[src/rtl/wb_cache_arbiter_pkg.sv]
// Shared types and constants for the L1-to-L2 Wishbone cache arbiter.
// Package name: wb_arb_types. It holds the arbiter state encoding, the
// arbitration-mode constants, the default line geometry, and a small
// modulo helper used for round-robin wrap-around.
package wb_arb_types;

    // Arbiter FSM states: waiting for a request, or owning the slave port.
    typedef enum logic {
        IDLE = 1'b0,
        BUSY = 1'b1
    } arb_state_t;

    // Arbitration modes selected by the ARB_MODE parameter.
    localparam int ARB_FIXED = 0;
    localparam int ARB_RR    = 1;

    // Default lc3b line geometry: 16-bit byte address, 32-byte lines.
    localparam int LC3B_LINE_ADDR_W = 11;
    localparam int LC3B_LINE_DATA_W = 256;

    // Wrap an index that may be at most 2*n-2 back into 0..n-1. The
    // subtraction makes the wrap explicit, so it also holds when n is not
    // a power of two.
    function automatic int rr_wrap(input int idx, input int n);
        return (idx >= n) ? (idx - n) : idx;
    endfunction

endpackage

[src/rtl/wb_cache_arbiter_rr_picker.sv]
// Rotating-priority encoder for the Wishbone cache arbiter.
// Scans the request vector starting at index ptr and wrapping past the top.
// The first requester found wins. With ptr tied to zero this becomes a plain
// fixed-priority encoder, where the lowest index wins.
module wb_rr_picker
    import wb_arb_types::*;
#(
    parameter int NUM_MASTERS = 2,
    parameter int IDX_W       = 1
)(
    input  logic [NUM_MASTERS-1:0] req,
    input  logic [IDX_W-1:0]       ptr,
    output logic [NUM_MASTERS-1:0] winner,
    output logic [IDX_W-1:0]       winner_idx,
    output logic                   valid
);

    logic [IDX_W-1:0] cand;

    // Walk the masters in rotated order; only the first requester is kept.
    always_comb begin
        cand       = '0;
        winner     = '0;
        winner_idx = '0;
        valid      = 1'b0;
        for (int i = 0; i < NUM_MASTERS; i++) begin
            cand = IDX_W'(rr_wrap(int'(ptr) + i, NUM_MASTERS));
            if (!valid && req[cand]) begin
                valid        = 1'b1;
                winner[cand] = 1'b1;
                winner_idx   = cand;
            end
        end
    end

endmodule

[src/rtl/wb_cache_arbiter.sv]
// N-master to 1-slave Wishbone arbiter between the L1 caches and the L2 port.
// - One master owns the slave for a whole transaction.
// - Ownership is decided in IDLE, so a grant takes effect one cycle after the
//   request appears.
// - Ownership is released on ACK, on RTY, or when the owner drops CYC.
// - Responses are steered only to the current owner.
// Optional build macro WB_CACHE_ARB_TIMEOUT_EN adds a slave watchdog. After
// TIMEOUT silent BUSY cycles it retries the owner and frees the port.
module wb_cache_arbiter
    import wb_arb_types::*;
#(
    parameter int NUM_MASTERS = 2,
    parameter int ADDR_W      = LC3B_LINE_ADDR_W,
    parameter int DATA_W      = LC3B_LINE_DATA_W,
    parameter int SEL_W       = DATA_W / 8,
    parameter int ARB_MODE    = ARB_FIXED,
    parameter int TIMEOUT     = 255
)(
    input  logic                          CLK,
    input  logic                          RST_N,
    input  logic [NUM_MASTERS-1:0]        m_CYC,
    input  logic [NUM_MASTERS-1:0]        m_STB,
    input  logic [NUM_MASTERS-1:0]        m_WE,
    input  logic [NUM_MASTERS*ADDR_W-1:0] m_ADR,
    input  logic [NUM_MASTERS*SEL_W-1:0]  m_SEL,
    input  logic [NUM_MASTERS*DATA_W-1:0] m_DAT_M,
    output logic [DATA_W-1:0]             m_DAT_S,
    output logic [NUM_MASTERS-1:0]        m_ACK,
    output logic [NUM_MASTERS-1:0]        m_RTY,
    output logic                          s_CYC,
    output logic                          s_STB,
    output logic                          s_WE,
    output logic [ADDR_W-1:0]             s_ADR,
    output logic [SEL_W-1:0]              s_SEL,
    output logic [DATA_W-1:0]             s_DAT_M,
    input  logic [DATA_W-1:0]             s_DAT_S,
    input  logic                          s_ACK,
    input  logic                          s_RTY,
    output logic [NUM_MASTERS-1:0]        grant
);

    localparam int IDX_W = $clog2(NUM_MASTERS);

    // Reject configurations outside the supported range at elaboration.
    if (NUM_MASTERS < 2 || NUM_MASTERS > 8) begin : g_bad_num_masters
        $error("wb_cache_arbiter: NUM_MASTERS must be 2..8");
    end
    if (TIMEOUT < 1) begin : g_bad_timeout
        $error("wb_cache_arbiter: TIMEOUT must be at least 1");
    end

    arb_state_t             state;
    logic [IDX_W-1:0]       gidx;
    logic [IDX_W-1:0]       ptr;
    logic [IDX_W-1:0]       pick_ptr;
    logic [IDX_W-1:0]       pick_idx;
    logic [IDX_W-1:0]       next_ptr;
    logic [NUM_MASTERS-1:0] req;
    logic [NUM_MASTERS-1:0] pick_onehot;
    logic                   pick_valid;
    logic                   busy;
    logic                   slave_done;
    logic                   owner_cyc;
    logic                   wd_hit;

    assign req        = m_CYC & m_STB;
    assign busy       = (state == BUSY);
    assign slave_done = s_ACK | s_RTY;
    assign owner_cyc  = m_CYC[gidx];

    // In fixed-priority mode the search always starts at master 0.
    assign pick_ptr = (ARB_MODE == ARB_RR) ? ptr : '0;
    assign next_ptr = IDX_W'(rr_wrap(int'(pick_idx) + 1, NUM_MASTERS));

    wb_rr_picker #(
        .NUM_MASTERS (NUM_MASTERS),
        .IDX_W       (IDX_W)
    ) u_picker (
        .req        (req),
        .ptr        (pick_ptr),
        .winner     (pick_onehot),
        .winner_idx (pick_idx),
        .valid      (pick_valid)
    );

`ifdef WB_CACHE_ARB_TIMEOUT_EN
    localparam int WD_W = $clog2(TIMEOUT + 1);

    logic [WD_W-1:0] wd_cnt;

    // Count BUSY cycles with no slave response. The count is held at zero
    // in IDLE, so every new ownership starts from zero.
    always_ff @(posedge CLK or negedge RST_N) begin
        if (!RST_N) begin
            wd_cnt <= '0;
        end else if (!busy) begin
            wd_cnt <= '0;
        end else if (!slave_done) begin
            wd_cnt <= wd_cnt + 1'b1;
        end
    end

    // Fires in the TIMEOUT-th silent BUSY cycle. A real response in that
    // same cycle wins over the watchdog.
    assign wd_hit = busy && !slave_done && (wd_cnt == WD_W'(TIMEOUT - 1));
`else
    assign wd_hit = 1'b0;
`endif

    // Arbitration FSM. It grants in IDLE and releases on a response, an
    // abort, or the watchdog. There is always one IDLE cycle between grants.
    always_ff @(posedge CLK or negedge RST_N) begin
        if (!RST_N) begin
            state <= IDLE;
            grant <= '0;
            gidx  <= '0;
            ptr   <= '0;
        end else begin
            case (state)
                IDLE: begin
                    if (pick_valid) begin
                        state <= BUSY;
                        grant <= pick_onehot;
                        gidx  <= pick_idx;
                        if (ARB_MODE == ARB_RR) begin
                            ptr <= next_ptr;
                        end
                    end
                end
                BUSY: begin
                    if (slave_done || !owner_cyc || wd_hit) begin
                        state <= IDLE;
                        grant <= '0;
                    end
                end
                default: begin
                    state <= IDLE;
                    grant <= '0;
                end
            endcase
        end
    end

    // Forward the owner's request to the slave. Everything is zero outside
    // BUSY. Controls also drop in the watchdog cycle.
    always_comb begin
        s_CYC   = busy & owner_cyc & ~wd_hit;
        s_STB   = busy & m_STB[gidx] & ~wd_hit;
        s_WE    = busy & m_WE[gidx] & ~wd_hit;
        s_ADR   = '0;
        s_SEL   = '0;
        s_DAT_M = '0;
        if (busy) begin
            s_ADR   = m_ADR[gidx*ADDR_W +: ADDR_W];
            s_SEL   = m_SEL[gidx*SEL_W +: SEL_W];
            s_DAT_M = m_DAT_M[gidx*DATA_W +: DATA_W];
        end
    end

    // Steer responses to the owner only; ACK masks a simultaneous RTY.
    always_comb begin
        m_ACK = '0;
        m_RTY = '0;
        if (busy) begin
            m_ACK[gidx] = s_ACK;
            m_RTY[gidx] = (s_RTY & ~s_ACK) | wd_hit;
        end
    end

    assign m_DAT_S = s_DAT_S;

endmodule

[config.mk]
export PLATFORM = asap7
export DESIGN_NAME = wb_cache_arbiter
export DESIGN_NICKNAME = d
export VERILOG_FILES = /design/src/rtl/wb_cache_arbiter_pkg.sv /design/src/rtl/wb_cache_arbiter_rr_picker.sv /design/src/rtl/wb_cache_arbiter.sv
export SDC_FILE = /design/constraint.sdc
export NUM_CORES = 1
export LEC_CHECK = 0
export BUFFER_PORTS_ARGS = -buffer_cell BUFx2_ASAP7_75t_R
export CORE_AREA = 1 1 47.9 48.1
export CORNER = BC
export DETAILED_ROUTE_END_ITERATION = 12
export DIE_AREA = 0 0 48.9 49.1
export GPL_ROUTABILITY_DRIVEN = 0
export PLACE_DENSITY = 0.32
export SYNTH_ARGS = -nofsm -noshare
export SYNTH_HDL_FRONTEND = slang
export SYNTH_SLANG_ARGS = --single-unit
export TNS_END_PERCENT = 5
[constraint.sdc]
# times in ps, capacitances in fF
create_clock -name CLK -period 450 [get_ports CLK]
set_clock_uncertainty 15 [all_clocks]
set_input_delay 90 -clock CLK [delete_from_list [all_inputs] [get_ports CLK]]
set_output_delay 90 -clock CLK [all_outputs]
set_load 2 [all_outputs]
==> summary.txt, run 1 <==
Power
  – Combinational power share: 96.8%
  – Seq pwr share: 0.9%
  – Clock power share: 2.2%
  – VDD IR max: 2890 uV
  – PD cells: 19300 nW/um^2
  – Leak: 117 nW
  – Switch share: 51.3%
  – Net Sw Power: 1.66 mW
  – Internal: 1.58 mW

Route
  – DRC: 0
  – Wirelength per Cell: 7.10 um
  – Initial DRC Count: 216
  – Via Count: 14700
  – Drt pass-1 iters: 4
  – Vias per inst: 6.36
  – Routed Antenna Nets: 0
  – WL final: 16400 um

Global routing
  – First-pass GRT wire length: 19200 um
  – Largest net degree at the start of global routing: 136
  – All-Layer GR Usage: 7.79%
  – GRT overflow: 0
  – Via count of the first global-routing pass: 14300

Synthesis
  – Ys Warns: 1
  – Avg Cell Area, Syn: 0.0866 sq um
  – Yosys reg bits: 4
  – Register area share after synthesis: 1.36%
  – Mapped cell area: 112 sq um
  – Main combinational cell family by area after synthesis: simple AND/OR/NAND/NOR gates
  – Synth area leader: AND2x2
  – Adder-Cell Fraction of Synth Area: 0%
  – Top cells by area, synth: AND2x2, AO21x1, BUFx2
  – Cells after synthesis: 1292
  – Share of the synthesized area in the top cell type: 47.3%
  – Yosys cell types: 23
  – Simple logic cell fraction of the synthesized area: 48.1%
  – Compound-cell area share of the yosys netlist: 24.4%
  – XOR/XNOR share of the synthesized area: 0%

Layout
  – Share of cells above drive strength 1: 82.6%
  – Final net count: 2747
  – Design Area, Final: 167 sq um
  – Synth-to-layout area growth: 49.6%
  – Layout Utilization: 7.60%
  – Most frequent cells in the layout: BUFx2, AND2x2, AO21x1
  – Filler instances: 8649
  – N_diodes: 0
  – Commonest non-fill, non-tap cell in the layout: BUFx2
  – Finished Layout Cells: 2317

Place
  – Placed insts: 2311
  – DP Area: 165 sq um
  – PortBufs: 915
  – DPL Wire Length: 15200 um
  – Pre-CTS setup slack: 72.7 ps

Timing
  – Period minus WS final: 426 ps
  – Worst slew pin tran: 234 ps
  – RSZ-0062 raised after global routing: false
  – Peak Freq: 2.35 GHz
  – Setup TNS: 0 ps
  – Slew Limit Headroom: 26.7%
  – Final Hold Viols: 0
  – Fin crit share: 94.6%
  – Count of final setup violators: 0
  – Final setup margin: 24.1 ps
  – Pins Over Slew Limit: 0

CTS
  – CTS Hold Bufs: 0
  – Clock Latency Late Sink: 27 ps
  – CTS Buffer Depth: 2
  – Clock Pin Slew Worst Setup and Hold Paths: 5 ps
  – H-tree levels: 1
  – Clk sinks: 4
  – Num CTS Buffers: 3
  – TritonCTS clock tree: built
  – Clk root buf: BUFx16f

Critical path
  – R2r startpoint: gidx
  – Worst-path cell chain: INVx5 > BUFx6f > AND2x2 > BUFx2
  – Crit path max-delay family: buffers and inverters
  – CP peak stage delay: 67 ps
  – Critical R2R Capture: grant[0]
  – R2R setup slack: 202 ps
  – Crit path launch type: register
  – WP depth: 4
  – CP Capture Type: output pin
  – CP required: 345 ps
  – CP Class: reg2out
  – CP max stage cell: DFFASRHQNx1
  – Critical path buffers and inverters: 3
  – FF-to-FF path depth: 6
  – Critical path arrival: 321 ps
  – Worst-path fanout max: 63

Status
  – Status: complete, no violations

Hold path
  – Hold_sp: grant[1]
  – Hold Path Sink: grant[1]
  – Worst hold path class: reg2reg
  – Hold Crit Depth: 2

Run
  – Max capacitance violation total: 0

Die
  – IO Pins: 1428
  – Std cell rows: 174
  – Placeable Area: 2200 sq um
  – Die extent in x: 48.9 um
  – Starting Density: 5.08%
  – Die Y: 49.1 um
  – Die ar.: 2400 sq um
-- power groups by stage --
stage | Clock [mW] | Combinational [mW] | Sequential (mW)
5_1_grt | 0.0739 | 3.39 | 0.0311
3_3_place_gp | 0 | 3.27 | 0.0344
4_1_cts | 0.0727 | 3.25 | 0.0338
6_report | 0.0717 | 3.14 | 0.0305
2_1_floorplan | 0 | 2.13 | 0.0242
3_5_place_dp | 0 | 3.24 | 0.0339
-- stage by stage --
step / power (mW) / hold WS [ps]
after floorplan: 2.16 / 36.2
after global placement: 3.30 / 40.9
after detailed placement: 3.27 / 39.1
after CTS: 3.36 / 39.7
after global routing: 3.50 / 40.5
final: 3.24 / 39.5
-- tightest hold or removal path, stage by stage (launching register included) --
cell and delay, ps:
DFFASRHQNx1 41, NOR2x1 10, AO21x1 14
-- area by class of cell --
type                    count  area [sq um]  area share [%]
clock buffers               3         0.962           0.575
inverters                   6         0.394           0.235
multi-input cells         924          81.9            48.9
flip-flops and latches      4          1.52           0.906
well taps                 436          12.7            7.59
tie cells                   4         0.175           0.105
repair buffers            940          69.8            41.7
-- cell families (layout without fill, tap and decap cells) --
logic type	Yosys count	after routing
buffers and inverters	363	949
AND/OR/NAND/NOR	614	614
flip-flops	4	4
AO/OA/AOI/OAI	310	310
other	1	4
-- flip-flops by register name, summed over array words and instances, names as in the netlist --
register and flops:
busy 1, gidx 1, grant 2
-- cells in the mapped netlist --
cell type	count
AND2x2	605
AND3x1	2
AND4x1	1
AO21x1	303
AO221x1	1
AOI21x1	1
BUFx12f	4
BUFx2	303
BUFx3	22
BUFx4f	10
BUFx6f	18
DFFASRHQNx1	4
INVx1	4
INVx2	1
INVx4	1
NAND2x1	1
NOR2x1	3
NOR3x1	1
OA211x2	1
OA21x2	2
OAI21x1	2
OR5x1	1
TIEHIx1	1
-- routing by layer --
layer	part of all wire (%)	GRT usage (%)	up-vias	wire, um
M2	28	11.7	7087	4570
M5	16	7.26	174	2640
M7	1.2	0.771	-	190
M4	22	9.25	956	3660
M3	31	10.6	1475	5090
M1	-	-	5007	-
M6	1.8	1.32	34	291
-- worst max-delay path by stage --
stage / from / to
floorplan: gidx / s_DAT_M[213]
global placement: gidx / s_DAT_M[117]
detailed placement: gidx / s_DAT_M[117]
CTS: gidx / s_DAT_M[117]
global route: busy / s_SEL[26]
finish: busy / s_DAT_M[5]
-- repair_timing --
item,4_1_cts,5_1_grt
endpoints found under the setup margin,0,46
gates resized for setup,0,12
setup buffers,0,1
(Power assumes the default switching activity.)
==> inputs of run 2 (changes only) <==
==> constraint.sdc (replaced) <==
# times in ps, capacitances in fF
create_clock -name CLK -period 450 [get_ports CLK]
set_clock_uncertainty 15 [all_clocks]
set_input_delay 67.5 -clock CLK [delete_from_list [all_inputs] [get_ports CLK]]
set_output_delay 67.5 -clock CLK [all_outputs]
set_load 2 [all_outputs]
==> run 2 against run 1 <==
Wire length fell by 6.1%. Total power fell by 0.40%. First-iteration DRC count fell by 29%. Clock power barely moved. Critical endpoint is now s_SEL[28]. Largest cell class unchanged.
==> summary.txt, run 2 (synthesized netlist as in run 1, its figures left out) <==
Timing
  – Pins Over Slew Limit: 0 (unchanged)
  – Final Hold Viols: 0 (unchanged)
  – Peak Freq: 2.44 GHz (was 2.35 GHz)
  – Slew Limit Headroom: 35.4% (was 26.7%)
  – Setup TNS: 0 ps (unchanged)
  – Worst slew pin tran: 207 ps (was 234 ps)
  – RSZ-0062 raised after global routing: false (unchanged)
  – Fin crit share: 91.2% (was 94.6%)
  – Final setup margin: 39.6 ps (was 24.1 ps)
  – Period minus WS final: 410 ps (was 426 ps)
  – Count of final setup violators: 0 (unchanged)

Critical path
  – R2r startpoint: gidx (unchanged)
  – Worst-path cell chain: BUFx6f > BUFx6f > AND2x2 > AO21x1 > AND2x2 > BUFx2 (was INVx5 > BUFx6f > AND2x2 > BUFx2)
  – Critical path buffers and inverters: 3 (unchanged)
  – CP endpoint: s_SEL[28] (was s_DAT_M[5])
  – CP required: 368 ps (was 345 ps)
  – Worst-path fanout max: 69 (was 63)
  – Critical R2R Capture: grant[0] (unchanged)
  – R2R setup slack: 209 ps (was 202 ps)
  – Crit path max-delay family: buffers and inverters (unchanged)
  – Crit path launch type: register (unchanged)
  – CP max stage cell: DFFASRHQNx1 (unchanged)
  – CP Class: reg2out (unchanged)
  – CP peak stage delay: 63 ps (was 67 ps)
  – Critical path arrival: 328 ps (was 321 ps)
  – WP depth: 6 (was 4)
  – Worst setup startpoint: gidx (was busy)
  – FF-to-FF path depth: 4 (was 6)
  – CP Capture Type: output pin (unchanged)

Route
  – Wirelength per Cell: 6.66 um (was 7.10 um)
  – Initial DRC Count: 154 (was 216)
  – WL final: 15400 um (was 16400 um)
  – Via Count: 14400 (was 14700)
  – Vias per inst: 6.21 (was 6.36)
  – DRC: 0 (unchanged)
  – Routed Antenna Nets: 0 (unchanged)
  – Drt pass-1 iters: 4 (unchanged)

Die
  – IO Pins: 1428 (unchanged)
  – Placeable Area: 2200 sq um (unchanged)
  – Std cell rows: 174 (unchanged)
  – Die Y: 49.1 um (unchanged)
  – Die ar.: 2400 sq um (unchanged)
  – Die extent in x: 48.9 um (unchanged)
  – Starting Density: 5.08% (unchanged)

Power
  – VDD IR max: 3510 uV (was 2890 uV)
  – PD cells: 19400 nW/um^2 (was 19300 nW/um^2)
  – Switch share: 51.2% (was 51.3%)
  – Clock power share: 2.2% (about the same)
  – Net Sw Power: 1.65 mW (was 1.66 mW)
  – Combinational power share: 96.7% (was 96.8%)
  – Seq pwr share: 1.1% (was 0.9%)
  – Leak: 116 nW (was 117 nW)
  – Internal: 1.57 mW (was 1.58 mW)

CTS
  – H-tree levels: 1 (unchanged)
  – Clk sinks: 4 (unchanged)
  – CTS Buffer Depth: 2 (unchanged)
  – Clk root buf: BUFx16f (unchanged)
  – Num CTS Buffers: 3 (unchanged)
  – Clock Latency Late Sink: 27 ps (about the same)
  – TritonCTS clock tree: built (unchanged)
  – Post-CTS Setup Inserts: 0 (unchanged)
  – Clock Pin Slew Worst Setup and Hold Paths: 5 ps (about the same)
  – Post-CTS sizing: 0 (unchanged)
  – CTS Hold Bufs: 0 (unchanged)

Place
  – PortBufs: 915 (unchanged)
  – DPL Wire Length: 14400 um (was 15200 um)
  – Pre-CTS setup slack: 91.8 ps (was 72.7 ps)

Layout
  – Final net count: 2750 (was 2747)
  – Number of flip-flops in the largest register: 2 (unchanged)
  – Largest register by flop count: grant (unchanged)
  – N_diodes: 0 (unchanged)
  – Commonest non-fill, non-tap cell in the layout: BUFx2 (unchanged)
  – Synth-to-layout area growth: 48.9% (was 49.6%)
  – Share of cells above drive strength 1: 82.6% (about the same)
  – Filler instances: 8653 (was 8649)
  – Most frequent cells in the layout: BUFx2, AND2x2, AO21x1 (unchanged)

Global routing
  – All-Layer GR Usage: 7.32% (was 7.79%)
  – First-pass GRT wire length: 18100 um (was 19200 um)
  – Via count of the first global-routing pass: 14100 (was 14300)
  – GRT overflow: 0 (unchanged)
  – Largest net degree at the start of global routing: 90 (was 136)

Run
  – Max capacitance violation total: 0 (unchanged)

Hold path
  – Worst hold path class: in2async (was reg2reg)

Status
  – Status: complete, no violations (unchanged)
-- run 2: worst reg2reg max path, stage delays in order (launching register included) --
cell         delay [ps]
DFFASRHQNx1          63
INVx6                40
AOI21x1              61
OR5x1                40
OAI21x1               7
-- run 2: layer usage --
| layer | share of wire [%] | vias up | routed length [um] | GRT usage (%) |
|---|---|---|---|---|
| M1 | - | 5013 | - | - |
| M2 | 25 | 6673 | 3870 | 9.97 |
| M3 | 29 | 1473 | 4430 | 9.26 |
| M4 | 25 | 1031 | 3810 | 9.67 |
| M5 | 18 | 176 | 2780 | 7.61 |
| M6 | 2.0 | 38 | 316 | 1.42 |
| M7 | 1.5 | - | 236 | 0.960 |
-- run 2: power by group through the flow --
stage          sequential, mW  clock [mW]  combinational [mW]
2_1_floorplan          0.0242           0                2.13
3_3_place_gp           0.0348           0                3.27
3_5_place_dp           0.0346           0                3.26
4_1_cts                0.0347      0.0721                3.27
5_1_grt                0.0353      0.0736                3.39
6_report               0.0347      0.0719                3.12
-- run 2: final cells by class --
cell class              instances  area [sq um]  area share, %
tie cells                       4         0.175          0.105
flip-flops and latches          4          1.52          0.910
clock buffers                   3         0.962          0.578
multi-input cells             924          81.2           48.7
inverters                       6         0.394          0.236
well taps                     436          12.7           7.63
repair buffers                943          69.7           41.8
-- run 2: metrics by stage --
| stage | instance area [sq um] | instances | power [mW] | utilization, % | hold WS [ps] |
|---|---|---|---|---|---|
| 5_1_grt | 167 | 2320 | 3.50 | 7.57 | 23.1 |
| 3_5_place_dp | 166 | 2317 | 3.29 | 7.52 | 40.1 |
| 2_1_floorplan | 112 | 1295 | 2.16 | - | 35.6 |
| 4_1_cts | 167 | 2320 | 3.38 | 7.57 | 22.2 |
| 6_report | 167 | 2320 | 3.23 | 7.57 | 22.3 |
| 3_3_place_gp | 166 | 2317 | 3.31 | 7.52 | 40.4 |
-- run 2: worst min path at each step --
stage / from / endpoint / cells past startpoint
finish: RST_N / gidx / 1
global route: RST_N / gidx / 1
CTS: RST_N / gidx / 1
detailed placement: grant[1] / grant[1] / 2
global placement: grant[1] / grant[1] / 2
floorplan: RST_N / busy / 0
==> inputs of run 3 (changes only) <==
--- a/config.mk
+++ b/config.mk
@@ -6,10 +6,10 @@
 export NUM_CORES = 1
 export LEC_CHECK = 0
 export BUFFER_PORTS_ARGS = -buffer_cell BUFx2_ASAP7_75t_R
-export CORE_AREA = 1 1 47.9 48.1
+export CORE_AREA = 0.8 0.8 47.7 47.9
 export CORNER = BC
 export DETAILED_ROUTE_END_ITERATION = 12
-export DIE_AREA = 0 0 48.9 49.1
+export DIE_AREA = 0 0 48.5 48.7
 export GPL_ROUTABILITY_DRIVEN = 0
 export PLACE_DENSITY = 0.32
 export SYNTH_ARGS = -nofsm -noshare
==> run 3 against run 2 <==
Total power is 0.11% lower. Sequential power is 5% lower. Combinational power hardly changed. Register-to-register slack better by 26 ps. Wire length is 5.8% higher. Sequential share of layout area hardly changed. Critical path depth is 1 lower. Global-route usage is 0.59 points higher. Largest cell class unchanged. Largest power group unchanged.
==> summary.txt, run 3 (synthesized netlist as in run 1, its figures left out) <==
Critical path
  – Crit path max-delay family: buffers and inverters (unchanged)
  – Worst-path cell chain: INVx6 > BUFx3 > AO21x1 > AND2x2 > BUFx2 (was BUFx6f > BUFx6f > AND2x2 > AO21x1 > AND2x2 > BUFx2)
  – WP depth: 5 (was 6)
  – CP required: 368 ps (about the same)
  – Critical path arrival: 312 ps (was 328 ps)
  – Critical path buffers and inverters: 3 (unchanged)
  – CP peak stage delay: 54 ps (was 63 ps)
  – CP max stage cell: BUFx3 (was DFFASRHQNx1)
  – Crit path launch type: register (unchanged)
  – Worst-path fanout max: 103 (was 69)
  – CP Capture Type: output pin (unchanged)
  – CP Class: reg2out (unchanged)
  – FF-to-FF path depth: 4 (unchanged)

Layout
  – Share of cells above drive strength 1: 82.6% (about the same)
  – Most frequent cells in the layout: BUFx2, AND2x2, AO21x1 (unchanged)
  – Number of flip-flops in the largest register: 2 (unchanged)
  – Synth-to-layout area growth: 48.9% (about the same)
  – Final net count: 2751 (was 2750)
  – N_diodes: 0 (unchanged)
  – Largest register by flop count: grant (unchanged)
  – Commonest non-fill, non-tap cell in the layout: BUFx2 (unchanged)

Power
  – PD cells: 19300 nW/um^2 (was 19400 nW/um^2)
  – Leak: 115 nW (was 116 nW)
  – VDD IR max: 3680 uV (was 3510 uV)

Route
  – Vias per inst: 6.47 (was 6.21)
  – Via Count: 15000 (was 14400)
  – Drt pass-1 iters: 4 (unchanged)
  – Wirelength per Cell: 7.04 um (was 6.66 um)
  – DRC: 0 (unchanged)
  – Initial DRC Count: 168 (was 154)
  – WL final: 16300 um (was 15400 um)
  – Routed Antenna Nets: 0 (unchanged)

Hold path
  – Worst hold path class: in2async (unchanged)

Status
  – Status: complete, no violations (unchanged)

Timing
  – Setup TNS: 0 ps (unchanged)
  – Fin crit share: 87.7% (was 91.2%)
  – Final setup margin: 55.1 ps (was 39.6 ps)
  – Peak Freq: 2.53 GHz (was 2.44 GHz)
  – Final Hold Viols: 0 (unchanged)
  – Pins Over Slew Limit: 0 (unchanged)
  – Period minus WS final: 395 ps (was 410 ps)
  – Count of final setup violators: 0 (unchanged)
  – Worst slew pin tran: 248 ps (was 207 ps)
  – RSZ-0062 raised after global routing: false (unchanged)
  – Slew Limit Headroom: 22.4% (was 35.4%)

Die
  – Die extent in x: 48.5 um (was 48.9 um)
  – Placeable Area: 2200 sq um (unchanged)
  – Starting Density: 5.08% (unchanged)
  – IO Pins: 1428 (unchanged)
  – Die ar.: 2360 sq um (was 2400 sq um)
  – Die Y: 48.7 um (was 49.1 um)
  – Std cell rows: 174 (unchanged)

CTS
  – Clock Pin Slew Worst Setup and Hold Paths: 5 ps (about the same)
  – CTS Buffer Depth: 2 (unchanged)
  – Clk sinks: 4 (unchanged)
  – Clk root buf: BUFx16f (unchanged)
  – H-tree levels: 1 (unchanged)
  – Num CTS Buffers: 3 (unchanged)
  – Post-CTS sizing: 0 (unchanged)
  – CTS Hold Bufs: 0 (unchanged)
  – Post-CTS Setup Inserts: 0 (unchanged)
  – TritonCTS clock tree: built (unchanged)
  – Clock Latency Late Sink: 28 ps (was 27 ps)

Place
  – PortBufs: 915 (unchanged)
  – Pre-CTS setup slack: 79.2 ps (was 91.8 ps)
  – DPL Wire Length: 15200 um (was 14400 um)

Run
  – Max capacitance violation total: 0 (unchanged)

Global routing
  – Via count of the first global-routing pass: 14800 (was 14100)
  – GRT overflow: 0 (unchanged)
  – First-pass GRT wire length: 19300 um (was 18100 um)
  – All-Layer GR Usage: 7.91% (was 7.32%)
  – Largest net degree at the start of global routing: 104 (was 90)
-- run 3: cell count changes in the layout (fill, tap and decap cells not counted), sizes merged --
cell,change
BUF,+1
-- run 3: routing by layer --
| metal | track usage, % | wire length [um] | vias up |
|---|---|---|---|
| M1 | - | - | 5015 |
| M2 | 11.3 | 4400 | 7304 |
| M3 | 11.5 | 5350 | 1476 |
| M4 | 9.23 | 3500 | 962 |
| M5 | 6.86 | 2500 | 204 |
| M6 | 1.61 | 355 | 56 |
| M7 | 0.920 | 224 | - |
-- run 3: path summary, 6_finish.rpt --
kind / start / endpoint / slack (ps)
max: gidx / s_DAT_M[87] / 55
min: RST_N / busy / 24
max reg2reg: gidx / grant[0] / 235
min reg2reg: grant[1] / grant[1] / 40
max in group asynchronous: RST_N / gidx / 388
min in group CLK: grant[1] / grant[1] / 40
-- run 3: area by class of cell --
| cell class | instances | area [sq um] |
|---|---|---|
| Fill cell | 8637 | 2040 |
| Tie cell | 4 | 0.175 |
| Tap cell | 436 | 12.7 |
| Inverter | 6 | 0.394 |
| Sequential cell | 4 | 1.52 |
| Clock buffer | 3 | 0.962 |
| Timing Repair Buffer | 944 | 69.6 |
| Multi-Input combinational cell | 924 | 81.2 |
-- run 3: power by group --
part | internal [mW] | total (mW) | switching, mW | leakage (nW)
logic | 1.49 | 3.12 | 1.63 | 114
clock network | 0.0603 | 0.0729 | 0.0126 | 0.978
registers | 0.0209 | 0.0331 | 0.0122 | 0.451
total | 1.57 | 3.22 | 1.66 | 115
-- run 3: stage by stage --
stage          utilization [%]  cells  hold WS (ps)  power (mW)  cell area (sq um)
3_5_place_dp              7.52   2318          39.9        3.28                166
3_3_place_gp              7.52   2318          41.3        3.31                166
5_1_grt                   7.56   2321          24.3        3.48                167
6_report                  7.56   2321          24.1        3.22                167
2_1_floorplan                -   1295          35.6        2.16                112
4_1_cts                   7.56   2321          21.4        3.37                167
